[config.mk]
export PLATFORM = asap7
export DESIGN_NAME = led_blink_bank
export DESIGN_NICKNAME = d
export VERILOG_FILES = /design/src/rtl/led_blink_bank.sv
export SDC_FILE = /design/constraint.sdc
export NUM_CORES = 1
export LEC_CHECK = 0
export BUFFER_PORTS_ARGS = -buffer_cell BUFx2_ASAP7_75t_R
export CORE_AREA = 1 1 21.9 22.1
export CORNER = TC
export CTS_BUF_LIST = BUFx8_ASAP7_75t_R
export DETAILED_ROUTE_END_ITERATION = 10
export DIE_AREA = 0 0 22.9 23.1
export PLACE_DENSITY_LB_ADDON = 0.1
export SYNTH_ARGS = -nofsm -noshare
export SYNTH_HDL_FRONTEND = slang
export SYNTH_SLANG_ARGS = --single-unit
export TNS_END_PERCENT = 100
[constraint.sdc]
# times in ps, capacitances in fF
create_clock -name CLK50 -period 480 [get_ports CLK50]
set_input_delay 48 -clock CLK50 [delete_from_list [all_inputs] [get_ports CLK50]]
set_output_delay 48 -clock CLK50 [all_outputs]
set_load 0.5 [all_outputs]
[src/rtl/led_blink_bank.sv]
`timescale 1ns/1ps
// Multi-channel LED blinker / one-shot pulse generator with per-channel programmable half-period.
// Optional one-shot mode is compiled in when LED_BLINK_ONESHOT_EN is defined; otherwise mode 11 acts as off.
module led_blink_bank #(
  parameter int CH = 4,
  parameter int CNT_W = 26,
  parameter int DEFAULT_HALF = 25000000,
  localparam int CW = (CH > 1) ? $clog2(CH) : 1
) (
  input  logic             CLK50,
  input  logic             RST,
  input  logic             CFG_WE,
  input  logic [CW-1:0]    CFG_CH,
  input  logic [CNT_W-1:0] CFG_HALF,
  input  logic [1:0]       CFG_MODE,
  input  logic [CH-1:0]    START,
  output logic [CH-1:0]    LED,
  output logic [CH-1:0]    BUSY,
  output logic [CH-1:0]    WRAP
);

  typedef enum logic [1:0] {
    MODE_OFF     = 2'b00,
    MODE_ON      = 2'b01,
    MODE_BLINK   = 2'b10,
    MODE_ONESHOT = 2'b11
  } mode_t;

  localparam logic [CNT_W-1:0] ONE      = CNT_W'(1);
  localparam logic [CNT_W-1:0] DEF_HALF = CNT_W'(DEFAULT_HALF);
  localparam logic [CW:0]      CH_LIM   = (CW + 1)'(CH);

  logic             cfg_valid;
  logic [CNT_W-1:0] cfg_reload;

  assign cfg_valid  = CFG_WE && ({1'b0, CFG_CH} < CH_LIM);
  assign cfg_reload = (CFG_HALF == '0) ? '0 : CFG_HALF - ONE;

`ifndef LED_BLINK_ONESHOT_EN
  logic start_unused;
  assign start_unused = |START;
`endif

  genvar gi;
  generate
    for (gi = 0; gi < CH; gi++) begin : g_ch
      localparam logic [CW-1:0] IDX = CW'(gi);

      mode_t            mode_reg, mode_next;
      logic [CNT_W-1:0] half_reg, half_next;
      logic [CNT_W-1:0] cnt_reg, cnt_next;
      logic             led_reg, led_next;
      logic             busy_reg, busy_next;
      logic             wrap_reg, wrap_next;
      logic             hit;
      logic [CNT_W-1:0] reload;

      assign hit    = cfg_valid && (CFG_CH == IDX);
      // Half-period of zero behaves as one, so the reload value floors at zero.
      assign reload = (half_reg == '0) ? '0 : half_reg - ONE;

      always_comb begin
        mode_next = mode_reg;
        half_next = half_reg;
        cnt_next  = cnt_reg;
        led_next  = led_reg;
        busy_next = busy_reg;
        wrap_next = 1'b0;
        if (hit) begin
          mode_next = mode_t'(CFG_MODE);
          half_next = CFG_HALF;
          cnt_next  = cfg_reload;
          led_next  = 1'b0;
          busy_next = 1'b0;
        end else begin
          unique case (mode_reg)
            MODE_ON: begin
              led_next  = 1'b1;
              busy_next = 1'b0;
              cnt_next  = reload;
            end
            MODE_BLINK: begin
              busy_next = 1'b0;
              if (cnt_reg == '0) begin
                led_next  = ~led_reg;
                cnt_next  = reload;
                wrap_next = 1'b1;
              end else begin
                cnt_next = cnt_reg - ONE;
              end
            end
`ifdef LED_BLINK_ONESHOT_EN
            MODE_ONESHOT: begin
              // Non-retriggerable: START is only looked at while idle.
              if (busy_reg) begin
                if (cnt_reg == '0) begin
                  led_next  = 1'b0;
                  busy_next = 1'b0;
                  wrap_next = 1'b1;
                  cnt_next  = reload;
                end else begin
                  cnt_next = cnt_reg - ONE;
                end
              end else begin
                led_next  = START[gi];
                busy_next = START[gi];
                cnt_next  = reload;
              end
            end
`endif
            default: begin
              led_next  = 1'b0;
              busy_next = 1'b0;
              cnt_next  = reload;
            end
          endcase
        end
      end

      always_ff @(posedge CLK50) begin
        if (RST) begin
          mode_reg <= MODE_BLINK;
          half_reg <= DEF_HALF;
          cnt_reg  <= DEF_HALF - ONE;
          led_reg  <= 1'b0;
          busy_reg <= 1'b0;
          wrap_reg <= 1'b0;
        end else begin
          mode_reg <= mode_next;
          half_reg <= half_next;
          cnt_reg  <= cnt_next;
          led_reg  <= led_next;
          busy_reg <= busy_next;
          wrap_reg <= wrap_next;
        end
      end

      assign LED[gi]  = led_reg;
      assign BUSY[gi] = busy_reg;
      assign WRAP[gi] = wrap_reg;
    end
  endgenerate

endmodule
==> metrics.md, run 1 <==
| Metric | Value |
|---|---|
| Pin count of the biggest net entering global routing | 43 |
| Final non-filler cell area | 202.2 um2 |
| Ys async rst share | 0% |
| Worst r2r path cells | 7 |
| First-pass GRT wire length | between 7000 and 8000 um |
| Sequential area share after synthesis | about a third |
| WL M4 | ~450 um |
| Most frequent CP cell | AND5x2 |
| M3 wire len | roughly 2500 um |
| Count of pins over their slew limit | 0 |
| Crit path time final | slightly below 400 ps |
| Syn Inst Count | 1400 |
| Die height | about 23 um |
| CTS-repair resized insts | 0 |
| DRT Pass-1 Iters | 4 |
| Least-Margin Pin Slew | between 200 and 250 ps |
| Crit. End Element | flop |
| Worst setup margin | a little over 80 ps |
| Startpoint types | flop |
| Post-synth top flop | DFFHQNx1 |
| Synth-to-Final Area Change | 4.737% |
| Post-placement cell area | just under 200 um2 |
| Post-Layout Cell Count | ~1600 |
| Later-pin clock latency in the skew report | around 85 ps |
| Worst clock skew | around 5.2 ps |
| Period Utilization, post-route | between 80% and 90% |
| CTS Root Cell | BUFx8 |
| F_max | roughly 2500 MHz |
| Antenna Cells | 0 |
| Pre-CTS setup slack | 85.61 ps |
| Max-Cap Viols | 0 |
| Max IR drop VDD | about 2.8 mV |
| DIE AREA | between 500 and 600 um2 |
| Placer Congestion | around 0.60 |
| Core Rows | 77 |
| Slowest cell delay on critical path | slightly above 70 ps |
| Yosys warns | 1 |
| Crit-path max FO | 14 |
| Routed length per instance | ~3.3 um |
| Core box area | 433.3 um2 |
| Final WL | ~5300 um |
| WHS Path Cells | 2 |
| Setup TNS | 0 ps |
| PortBufs | 40 |
| CTS Hold Bufs | 3 |
| M2 wire length | around 2200 um |
| Clock sink count | roughly 220 |
| Clock buffer count from CTS | 29 |
| Slowest-stage cell, CP | DFFHQNx1 |
| Synthesis-stage register bit count | roughly 220 |
| Share of post-route cells with drive strength above 1 | between 30% and 40% |
| Gr usage total | about 11% |
| CTS tree | built |
| Worst path depth | 7 |
| Rel. slew slack | roughly 35% |
| Fin. Hold Viols | 0 |
| DR vias | between 10000 and 15000 |
| Outcome | finished, final reports clean |
| Die extent in x | between 20 and 25 um |
| DP Cell Count | 1522 |
| Setup Fix Bufs, Post-CTS | 0 |
| HPWL after detailed placement | 3604 um |
| Synth Cell Area | ~190 um2 |
| 1st-iter DRT viols | ~330 |
| Buf/Inv on CP | 1 |
| Post-DR vias/cell | 8.987 |
| Net count, final | 1442 |
| Antenna viol nets, final | 0 |
| Worst path top cell family by delay | simple AND/OR/NAND/NOR gates |
| H-tree depth | 1 |
| DRC viols | 0 |
| Clk slew on worst S/H paths | about 15 ps |
| CP Class | flop to flop |
| Initial Utilization | between 40 and 50% |
| Final setup vio count | 0 |
| Ports | between 40 and 50 |
| Yosys cell types | 42 |
| Cell Pwr Density | 6461 mW/mm2 |
| Critical Path, Cell by Cell | AND5x2 -> AND3x2 -> AND5x2 -> NOR2x1 -> BUFx3 -> AO21x1 -> AO32x1 |
| Critical Path RT | between 500 and 600 ps |
| Max clock buf depth | 3 |
| Unrepaired setup endpoints after global routing | false |
| Worst min path class | input port to flop |
| Static Leak | 183.1 nW |
| Vias in the first global route | approximately 12000 |
| Total gr overflow | 0 |
| Syn_area_per_cell | about 0.14 um2 |
| WP data arrival | approximately 480 ps |
| Fillers | roughly 2200 |
## layer usage
layer	GRT usage [%]	part of all wire (%)
M2	28.03	41
M3	23.18	48
M4	2.407	8.5
M5	2.039	2.5
M6	0	0
M7	0	0
## power by group
| group | internal, mW | switching (mW) |
|---|---|---|
| Combinational | 0.108 | 0.0995 |
| Sequential | 0.601 | 0.0396 |
| Clock | 0.251 | 0.207 |
| Total | 0.960 | 0.346 |
## final cells by class
cell class	instances	area (um2)	area share, %
clock buffers	35	6.124	3.029
clock inverters	12	0.6124	0.3029
inverters	77	3.368	1.666
multi-input cells	1004	116.9	57.84
flip-flops and latches	224	65.32	32.31
well taps	154	4.491	2.221
tie cells	4	0.1750	0.08655
repair buffers	65	5.132	2.539
## cells by family after synthesis
kind of cell    share of synthesized area [%]
compound gates                          25.07
simple gates                            21.55
other cells                           0.02266
xor+xnor                                13.96
buf+inv                                 5.552
flops                                   33.84
## stage by stage
stage	utilization, %	total power, mW	hold WS [ps]
after floorplan	-	0.8242	53.19
after global placement	44.99	0.8615	57.46
after CTS	46.60	1.309	0.8297
after detailed placement	44.99	0.8622	58.54
after global routing	46.65	1.338	1.220
final	46.65	1.306	5.160
## path summary, 6_finish.rpt
check	start	endpoint	slack [ps]
setup / recovery	g_ch[2].cnt_reg[0]	g_ch[2].cnt_reg[6]	82
hold / removal	CFG_MODE[1]	g_ch[1].mode_reg[1]	5
setup reg to reg	g_ch[2].cnt_reg[0]	g_ch[2].cnt_reg[6]	82
hold reg to reg	g_ch[0].half_reg[14]	g_ch[0].half_reg[14]	59
## worst reg2reg max path, delay by kind of cell, from the launching register on
kind	cells	stage delay, ps
AOI/OAI and AO/OA	2	56
buffers and inverters	1	50
DFF	1	72
and+or+nand+nor	4	215
## cells in the mapped netlist, types with 36 or more instances
cell      number  area share (%)
AO21x1        57             2.6
AOI21x1       39             2.4
INVx1         77             1.7
AND2x2        62             2.8
XNOR2x2      159              13
AND4x1        75             4.0
DFFHQNx1     224              34
AND3x1       100             4.5
AND5x1        37             2.2
AO221x1       55             4.2
BUFx2         84             3.2
OA21x2        90             4.8
NAND2x1       68             3.1
AOI22x1       36             2.7
AO22x1        50             3.4
## placed cells by master, fill, tap and decap left out, drive strengths merged
master / instances
AND2: 62
OAI21: 4
OR4: 9
XNOR2: 159
OA33: 4
BUF: 100
AO32: 24
DFFHQN: 224
OA21: 90
AO22: 51
OA22: 14
OA211: 20
NAND2: 68
OR2: 27
OA31: 1
NOR2: 16
AO211: 1
OAI22: 3
AND5: 39
AOI21: 39
AO21: 57
TIELO: 4
NAND3: 9
AO222: 1
AO31: 1
AND3: 101
INV: 89
OR3: 25
OR5: 1
XOR2: 9
AND4: 75
AOI22: 36
NOR3: 2
AOI211: 1
AO221: 55
Note: power is estimated with default switching activity, not from simulation.
==> inputs of run 2 (changes only) <==
--- a/config.mk
+++ b/config.mk
@@ -5,12 +5,13 @@
 export SDC_FILE = /design/constraint.sdc
 export NUM_CORES = 1
 export LEC_CHECK = 0
+export ABC_AREA = 1
 export BUFFER_PORTS_ARGS = -buffer_cell BUFx2_ASAP7_75t_R
-export CORE_AREA = 1 1 21.9 22.1
+export CORE_AREA = 1 1 24 24.2
 export CORNER = TC
 export CTS_BUF_LIST = BUFx8_ASAP7_75t_R
 export DETAILED_ROUTE_END_ITERATION = 10
-export DIE_AREA = 0 0 22.9 23.1
+export DIE_AREA = 0 0 25 25.2
 export PLACE_DENSITY_LB_ADDON = 0.1
 export SYNTH_ARGS = -nofsm -noshare
 export SYNTH_HDL_FRONTEND = slang
==> constraint.sdc (replaced) <==
# times in ps, capacitances in fF
create_clock -name CLK50 -period 335 [get_ports CLK50]
set_input_delay 33.5 -clock CLK50 [delete_from_list [all_inputs] [get_ports CLK50]]
set_output_delay 33.5 -clock CLK50 [all_outputs]
set_load 0.5 [all_outputs]
==> metrics.md, run 2 <==
| Metric | Value |
|---|---|
| Final setup vio count | 0 (unchanged) |
| Ports | 49 (unchanged) |
| DR vias | 16350 (was 14160) |
| Startpoint types | flop (unchanged) |
| Gr usage total | 11.11% (was 11.48%) |
| Period Utilization, post-route | 96.81% (was 82.86%) |
| F_max | 3084 MHz (was 2514 MHz) |
| Total gr overflow | 0 (unchanged) |
| Hold slack | 7.910 ps (was 5.160 ps) |
| Vias in the first global route | 14610 (was 11990) |
| Initial Utilization | 44.45% (was 44.54%) |
| Overall power | 2.040 mW (was 1.306 mW) |
| Unrepaired setup endpoints after global routing | true (was false) |
| Fin. Hold Viols | 0 (unchanged) |
| Count of pins over their slew limit | 0 (unchanged) |
| Later-pin clock latency in the skew report | 88 ps (was 85 ps) |
| CTS Root Cell | BUFx8 (unchanged) |
| Clock sink count | 224 (unchanged) |
| Most frequent cells in the layout | NAND2x1 (286), DFFHQNx1 (224), NOR2x1 (192) (was DFFHQNx1 (224), XNOR2x2 (159), AND3x1 (100)) |
| Synthesis-stage register bit count | 224 (unchanged) |
| Max-Cap Viols | 0 (unchanged) |
| Most common cell after layout, fill and taps aside | NAND2x1 (was DFFHQNx1) |
| Core Rows | 85 (was 77) |
| DIE AREA | 630.0 um2 (was 529.0 um2) |
| CTS tree | built (unchanged) |
| CP Class | flop to flop (unchanged) |
| WHS Path Cells | 3 (was 2) |
| Post-synth top area share | 27.90% (was 33.84%) |
| Cell taking the most area after synthesis | DFFHQNx1 (unchanged) |
| Synth-to-Final Area Change | 8.936% (was 4.737%) |
| Net count, final | 2016 (was 1442) |
| Yosys cell types | 37 (was 42) |
| Critical Path RT | 410 ps (was 559 ps) |
| Crit path from | g_ch[2].cnt_reg[1] (was g_ch[2].cnt_reg[0]) |
| Die height | 25.20 um (was 23.10 um) |
| Antenna Cells | 0 (unchanged) |
| Synth area leaders | DFFHQNx1 (28%), NAND2x1 (11%), AOI21x1 (8.9%) (was DFFHQNx1 (34%), XNOR2x2 (13%), OA21x2 (4.8%)) |
| Clock buffer count from CTS | 30 (was 29) |
| FF-to-FF End | g_ch[2].cnt_reg[3] (was g_ch[2].cnt_reg[6]) |
| Commonest cells in the netlist | NAND2x1 (286), DFFHQNx1 (224), NOR2x1 (193), AOI21x1 (179), INVx1 (175) (was DFFHQNx1 (224), XNOR2x2 (159), AND3x1 (100), OA21x2 (90), BUFx2 (84)) |
| Pin count of the biggest net entering global routing | 46 (was 43) |
| R2r startpoint | g_ch[2].cnt_reg[1] (was g_ch[2].cnt_reg[0]) |
| H-tree depth | 1 (unchanged) |
| Least-Margin Pin Slew | 166.4 ps (was 206.4 ps) |
| Worst setup margin | 10.70 ps (was 82.25 ps) |
| 1st-iter DRT viols | 301 (was 331) |
| Pre-CTS setup slack | 2.907 ps (was 85.61 ps) |
| R2r setup slk | 11 ps (was 82 ps) |
| Outcome | finished, final reports clean (unchanged) |
| HPWL after detailed placement | 4404 um (was 3604 um) |
| WP data arrival | 399 ps (was 477 ps) |
| DRC viols | 0 (unchanged) |
| DRT Pass-1 Iters | 4 (unchanged) |
| Final non-filler cell area | 255.1 um2 (was 202.2 um2) |
| Fillers | 2795 (was 2159) |
| Crit-path max FO | 27 (was 14) |
| Static Leak | 231.5 nW (was 183.1 nW) |
| Share of post-route cells with drive strength above 1 | 25.76% (was 35.26%) |
| First-pass GRT wire length | 8565 um (was 7412 um) |
| Sequential area share after synthesis | 27.90% (was 33.84%) |
| Top-count cell post-synth | NAND2x1 (was DFFHQNx1) |
| Max clock buf depth | 3 (unchanged) |
| Post-synth top flop | DFFHQNx1 (unchanged) |
| Routed length per instance | 2.703 um (was 3.335 um) |
| Yosys warns | 1 (unchanged) |
| Worst r2r path cells | 9 (was 7) |
| Worst min path class | input port to flop (unchanged) |
| Clk slew on worst S/H paths | 15 ps (about the same) |
| Syn Inst Count | 1858 (was 1400) |
| Crit. End Element | flop (unchanged) |
| PortBufs | 40 (unchanged) |
| Crit path time final | 324.3 ps (was 397.7 ps) |
| Placer Congestion | 0.6498 (was 0.5959) |
| Syn_area_per_cell | 0.1260 um2 (was 0.1379 um2) |
| Crit path to | g_ch[2].cnt_reg[3] (was g_ch[2].cnt_reg[6]) |
| Rel. slew slack | 48.00% (was 35.50%) |
| Post-layout util | 48.43% (was 46.65%) |
| Post-DR vias/cell | 7.525 (was 8.987) |
| Multi-input gate area | 152.5 um2 (was 116.9 um2) |
| Core box area | 526.7 um2 (was 433.3 um2) |
| Final WL | 5874 um (was 5253 um) |
| Setup TNS | 0 ps (unchanged) |
| Antenna viol nets, final | 0 (unchanged) |
| DP Cell Count | 2085 (was 1522) |
| Cell Pwr Density | 7999 mW/mm2 (was 6461 mW/mm2) |
| Post-Layout Cell Count | 2173 (was 1575) |
| Die extent in x | 25 um (was 22.90 um) |
| Reg area | 65.32 um2 (unchanged) |
| Ys async rst share | 0% (unchanged) |
| Max IR drop VDD | 2.542 mV (was 2.821 mV) |
| Synth Cell Area | 234.1 um2 (was 193.0 um2) |
| Worst clock skew | 6.357 ps (was 5.168 ps) |
| Post-placement cell area | 244.6 um2 (was 195.0 um2) |
run 2: area by class of cell:
class	count	share of cell area [%]
flip-flops and latches	224	25.61
repair buffers	175	6.145
well taps	170	1.944
tie cells	4	0.06859
clock buffers	41	2.812
multi-input cells	1356	59.80
clock inverters	15	0.2915
inverters	188	3.333
run 2: what timing repair did:
action | 4_1_cts | 5_1_grt
setup buffers | 0 | 5
hold endpoints to repair | 71 | 0
resized for setup | 0 | 1
endpoints found under the setup margin | 0 | 33
hold buffers | 27 | 0
run 2: worst min-delay path by stage:
stage,startpoint,to,slack [ps]
floorplan,CFG_HALF[10],g_ch[0].half_reg[10],41
CTS,CFG_HALF[25],g_ch[0].half_reg[25],4
detailed placement,g_ch[2].cnt_reg[25],g_ch[2].wrap_reg,58
global placement,g_ch[2].cnt_reg[25],g_ch[2].wrap_reg,57
finish,CFG_MODE[0],g_ch[0].mode_reg[0],8
global route,CFG_HALF[9],g_ch[0].half_reg[9],6
run 2: report_power, final:
group,internal [mW],switching (mW),leakage [nW]
Combinational,0.168,0.231,172
Clock,0.420,0.313,10.3
Sequential,0.859,0.0488,49.1
run 2: cell families (layout without fill, tap and decap cells):
logic type,after synthesis,count (layout),synth area share [%]
simple gates,733,733,31.30
compound gates,493,493,24.91
buf+inv,277,419,6.968
flops,224,224,27.90
xor+xnor,130,130,8.905
other cells,1,4,0.01868
run 2: worst max-delay path, stage by stage (launching register included):
cell and delay (ps):
DFFHQNx1 61, NAND2x1 28, NOR2x2 21, NAND2x2 23
NOR2x2 23, NAND3x1 25, OAI21x1 30, BUFx10 42
OA21x2 33, AOI21x1 11
run 2: layer usage:
metal / vias to the layer above / wire, um / GRT usage (%) / share of wire [%]
M1: 6361 / - / - / -
M2: 9178 / 2461 / 27.70 / 42
M3: 721 / 2769 / 21.82 / 47
M4: 87 / 507 / 2.757 / 8.6
M5: 2 / 136 / 1.855 / 2.3
M6: 2 / 0 / 0 / 0
M7: - / 0 / 0 / 0
==> inputs of run 3 (changes only) <==
--- a/config.mk
+++ b/config.mk
@@ -7,12 +7,13 @@
 export LEC_CHECK = 0
 export ABC_AREA = 1
 export BUFFER_PORTS_ARGS = -buffer_cell BUFx2_ASAP7_75t_R
-export CORE_AREA = 1 1 24 24.2
+export CORE_AREA = 1 1 21.2 21.4
 export CORNER = TC
 export CTS_BUF_LIST = BUFx8_ASAP7_75t_R
 export DETAILED_ROUTE_END_ITERATION = 10
-export DIE_AREA = 0 0 25 25.2
+export DIE_AREA = 0 0 22.2 22.4
 export PLACE_DENSITY_LB_ADDON = 0.1
+export REMOVE_ABC_BUFFERS = 1
 export SYNTH_ARGS = -nofsm -noshare
 export SYNTH_HDL_FRONTEND = slang
 export SYNTH_SLANG_ARGS = --single-unit
==> metrics.md, run 3 (same netlist as run 2, synthesis figures left out) <==
| Metric | Value |
|---|---|
| Crit. End Element | flop (unchanged) |
| Worst clock skew | 5.578 ps (was 6.357 ps) |
| Reg area | 65.32 um2 (unchanged) |
| Post-layout util | 61.74% (was 48.43%) |
| Rel. slew slack | 46.95% (was 48.00%) |
| Crit path time final | 322.3 ps (was 324.3 ps) |
| M2 Track Usage GR | 31.96% (was 27.70%) |
| Worst min path class | input port to flop (unchanged) |
| DIE AREA | 497.3 um2 (was 630.0 um2) |
| Multi-input gate area | 152.8 um2 (was 152.5 um2) |
| GRT busiest layer | M2 (unchanged) |
| Count of pins over their slew limit | 0 (unchanged) |
| Synth-to-Final Area Change | 7.547% (was 8.936%) |
| Post-placement cell area | 242.2 um2 (was 244.6 um2) |
| Clock buffer count from CTS | 29 (was 30) |
| CP Class | flop to flop (unchanged) |
| Gr usage total | 13.21% (was 11.11%) |
| Static Leak | 226.6 nW (was 231.5 nW) |
| Total gr overflow | 0 (unchanged) |
| Core Rows | 75 (was 85) |
| Antenna Cells | 0 (unchanged) |
| Final WL | 5466 um (was 5874 um) |
| Critical Path RT | 414 ps (was 410 ps) |
| Sw frac | 29.63% (was 29.04%) |
| Period Utilization, post-route | 96.22% (was 96.81%) |
| HPWL after detailed placement | 4051 um (was 4404 um) |
| Cell Pwr Density | 7774 mW/mm2 (was 7999 mW/mm2) |
| Int Pwr | 1.377 mW (was 1.448 mW) |
| Max clock buf depth | 3 (unchanged) |
| Routing usage on M4 | 3.220% (was 2.757%) |
| H-tree depth | 1 (unchanged) |
| Ports | 49 (unchanged) |
| Initial Utilization | 57.40% (was 44.45%) |
| Share of post-route cells with drive strength above 1 | 24.84% (was 25.76%) |
| Crit-path max FO | 9 (was 27) |
| Final non-filler cell area | 251.8 um2 (was 255.1 um2) |
| Outcome | finished, final reports clean (unchanged) |
| Max IR drop VDD | 3.752 mV (was 2.542 mV) |
| Final setup vio count | 0 (unchanged) |
| Placer Congestion | 0.5812 (was 0.6498) |
| Unrepaired setup endpoints after global routing | false (was true) |
| CTS tree | built (unchanged) |
| CTS Root Cell | BUFx8 (unchanged) |
| Most frequent cells in the layout | NAND2x1 (286), DFFHQNx1 (224), NOR2x1 (192) (unchanged) |
| Clk pwr share | 33.4% (was 35.9%) |
| Reg power frac | 46.4% (was 44.5%) |
| Die extent in x | 22.20 um (was 25 um) |
| Later-pin clock latency in the skew report | 87 ps (was 88 ps) |
| Combinational Power Share | 20.2% (was 19.6%) |
| First-pass GRT wire length | 8174 um (was 8565 um) |
| M3 Use GR | 27.08% (was 21.82%) |
| Pin count of the biggest net entering global routing | 45 (was 46) |
| Startpoint types | flop (unchanged) |
| Antenna viol nets, final | 0 (unchanged) |
| 1st-iter DRT viols | 218 (was 301) |
| Net count, final | 1995 (was 2016) |
| WP data arrival | 401 ps (was 399 ps) |
| Clk slew on worst S/H paths | 16 ps (was 15 ps) |
| F_max | 3102 MHz (was 3084 MHz) |
| Max-Cap Viols | 0 (unchanged) |
| Clock sink count | 224 (unchanged) |
| DR vias | 16340 (was 16350) |
| Routed length per instance | 2.570 um (was 2.703 um) |
| PortBufs | 40 (unchanged) |
| Post-DR vias/cell | 7.680 (was 7.525) |
| DRC viols | 0 (unchanged) |
| Switching Power | 0.5801 mW (was 0.5924 mW) |
| Fillers | 2255 (was 2795) |
| DRT Pass-1 Iters | 3 (was 4) |
| Vias in the first global route | 14610 (about the same) |
| Die height | 22.40 um (was 25.20 um) |
| Most common cell after layout, fill and taps aside | NAND2x1 (unchanged) |
| Least-Margin Pin Slew | 169.8 ps (was 166.4 ps) |
| Fin. Hold Viols | 0 (unchanged) |
| Core box area | 407.9 um2 (was 526.7 um2) |
run 3: worst paths after layout:
check,cells past startpoint,end,from,slack (ps)
worst max-delay path,8,g_ch[0].cnt_reg[0],g_ch[0].half_reg[1],13
worst min register to register,1,g_ch[2].wrap_reg,g_ch[2].cnt_reg[25],54
worst min-delay path,4,g_ch[1].half_reg[24],CFG_HALF[24],7
worst max register to register,8,g_ch[0].cnt_reg[0],g_ch[0].half_reg[1],13
run 3: critical path, cell delays in order, from the launching register on:
cell and delay, ps:
DFFHQNx1 67, NAND2x1 21, NOR2x1 29, AND3x1 49, AND2x2 35, NAND2x1 23, BUFx3 40, NAND3x1 29
AOI21x1 13
run 3: power by group through the flow:
stage               Combinational (mW)  Sequential (mW)  Clock, mW
finish                           0.396            0.908      0.653
global route                     0.412            0.911      0.684
CTS                              0.391            0.909      0.655
detailed placement               0.384            0.933          0
global placement                 0.382            0.932          0
floorplan                        0.302            0.930          0
run 3: timing repair:
| item | in CTS | in global routing |
|---|---|---|
| hold buffers | 26 | 0 |
| pin swaps | 0 | 5 |
| setup buffers | 0 | 5 |
| resized for setup | 1 | 6 |
| cloned | 0 | 1 |
| endpoints found under the hold margin | 74 | 0 |
| endpoints found under the setup margin | 3 | 11 |
run 3: stage by stage:
step / power, mW / setup TNS, ps / cells / hold slack [ps] / worst slack (ps)
after detailed placement: 1.317 / -18.28 / 2045 / 56.53 / -5.071
after floorplan: 1.232 / -8431 / 1772 / 36.32 / -148.1
after CTS: 1.955 / 0 / 2121 / 0.8897 / 6.960
after global placement: 1.314 / 0 / 2045 / 56.64 / 3.186
after global routing: 2.007 / 0 / 2127 / 1.874 / 0.3364
final: 1.958 / 0 / 2127 / 7.028 / 12.67
run 3: area by class of cell:
class | count | share of cell area [%]
Clock inverter | 16 | 0.3242
Multi-Input combinational cell | 1357 | 60.68
Inverter | 188 | 3.387
Tie cell | 4 | 0.06948
Timing Repair Buffer | 154 | 5.501
Clock buffer | 34 | 2.362
Sequential cell | 224 | 25.94
Tap cell | 150 | 1.737
run 3: per-layer routing:
| layer | wire, um | part of all wire, % |
|---|---|---|
| M4 | 573 | 10 |
| M6 | 0 | 0 |
| M2 | 2092 | 38 |
| M7 | 0 | 0 |
| M3 | 2707 | 50 |
| M5 | 92 | 1.7 |
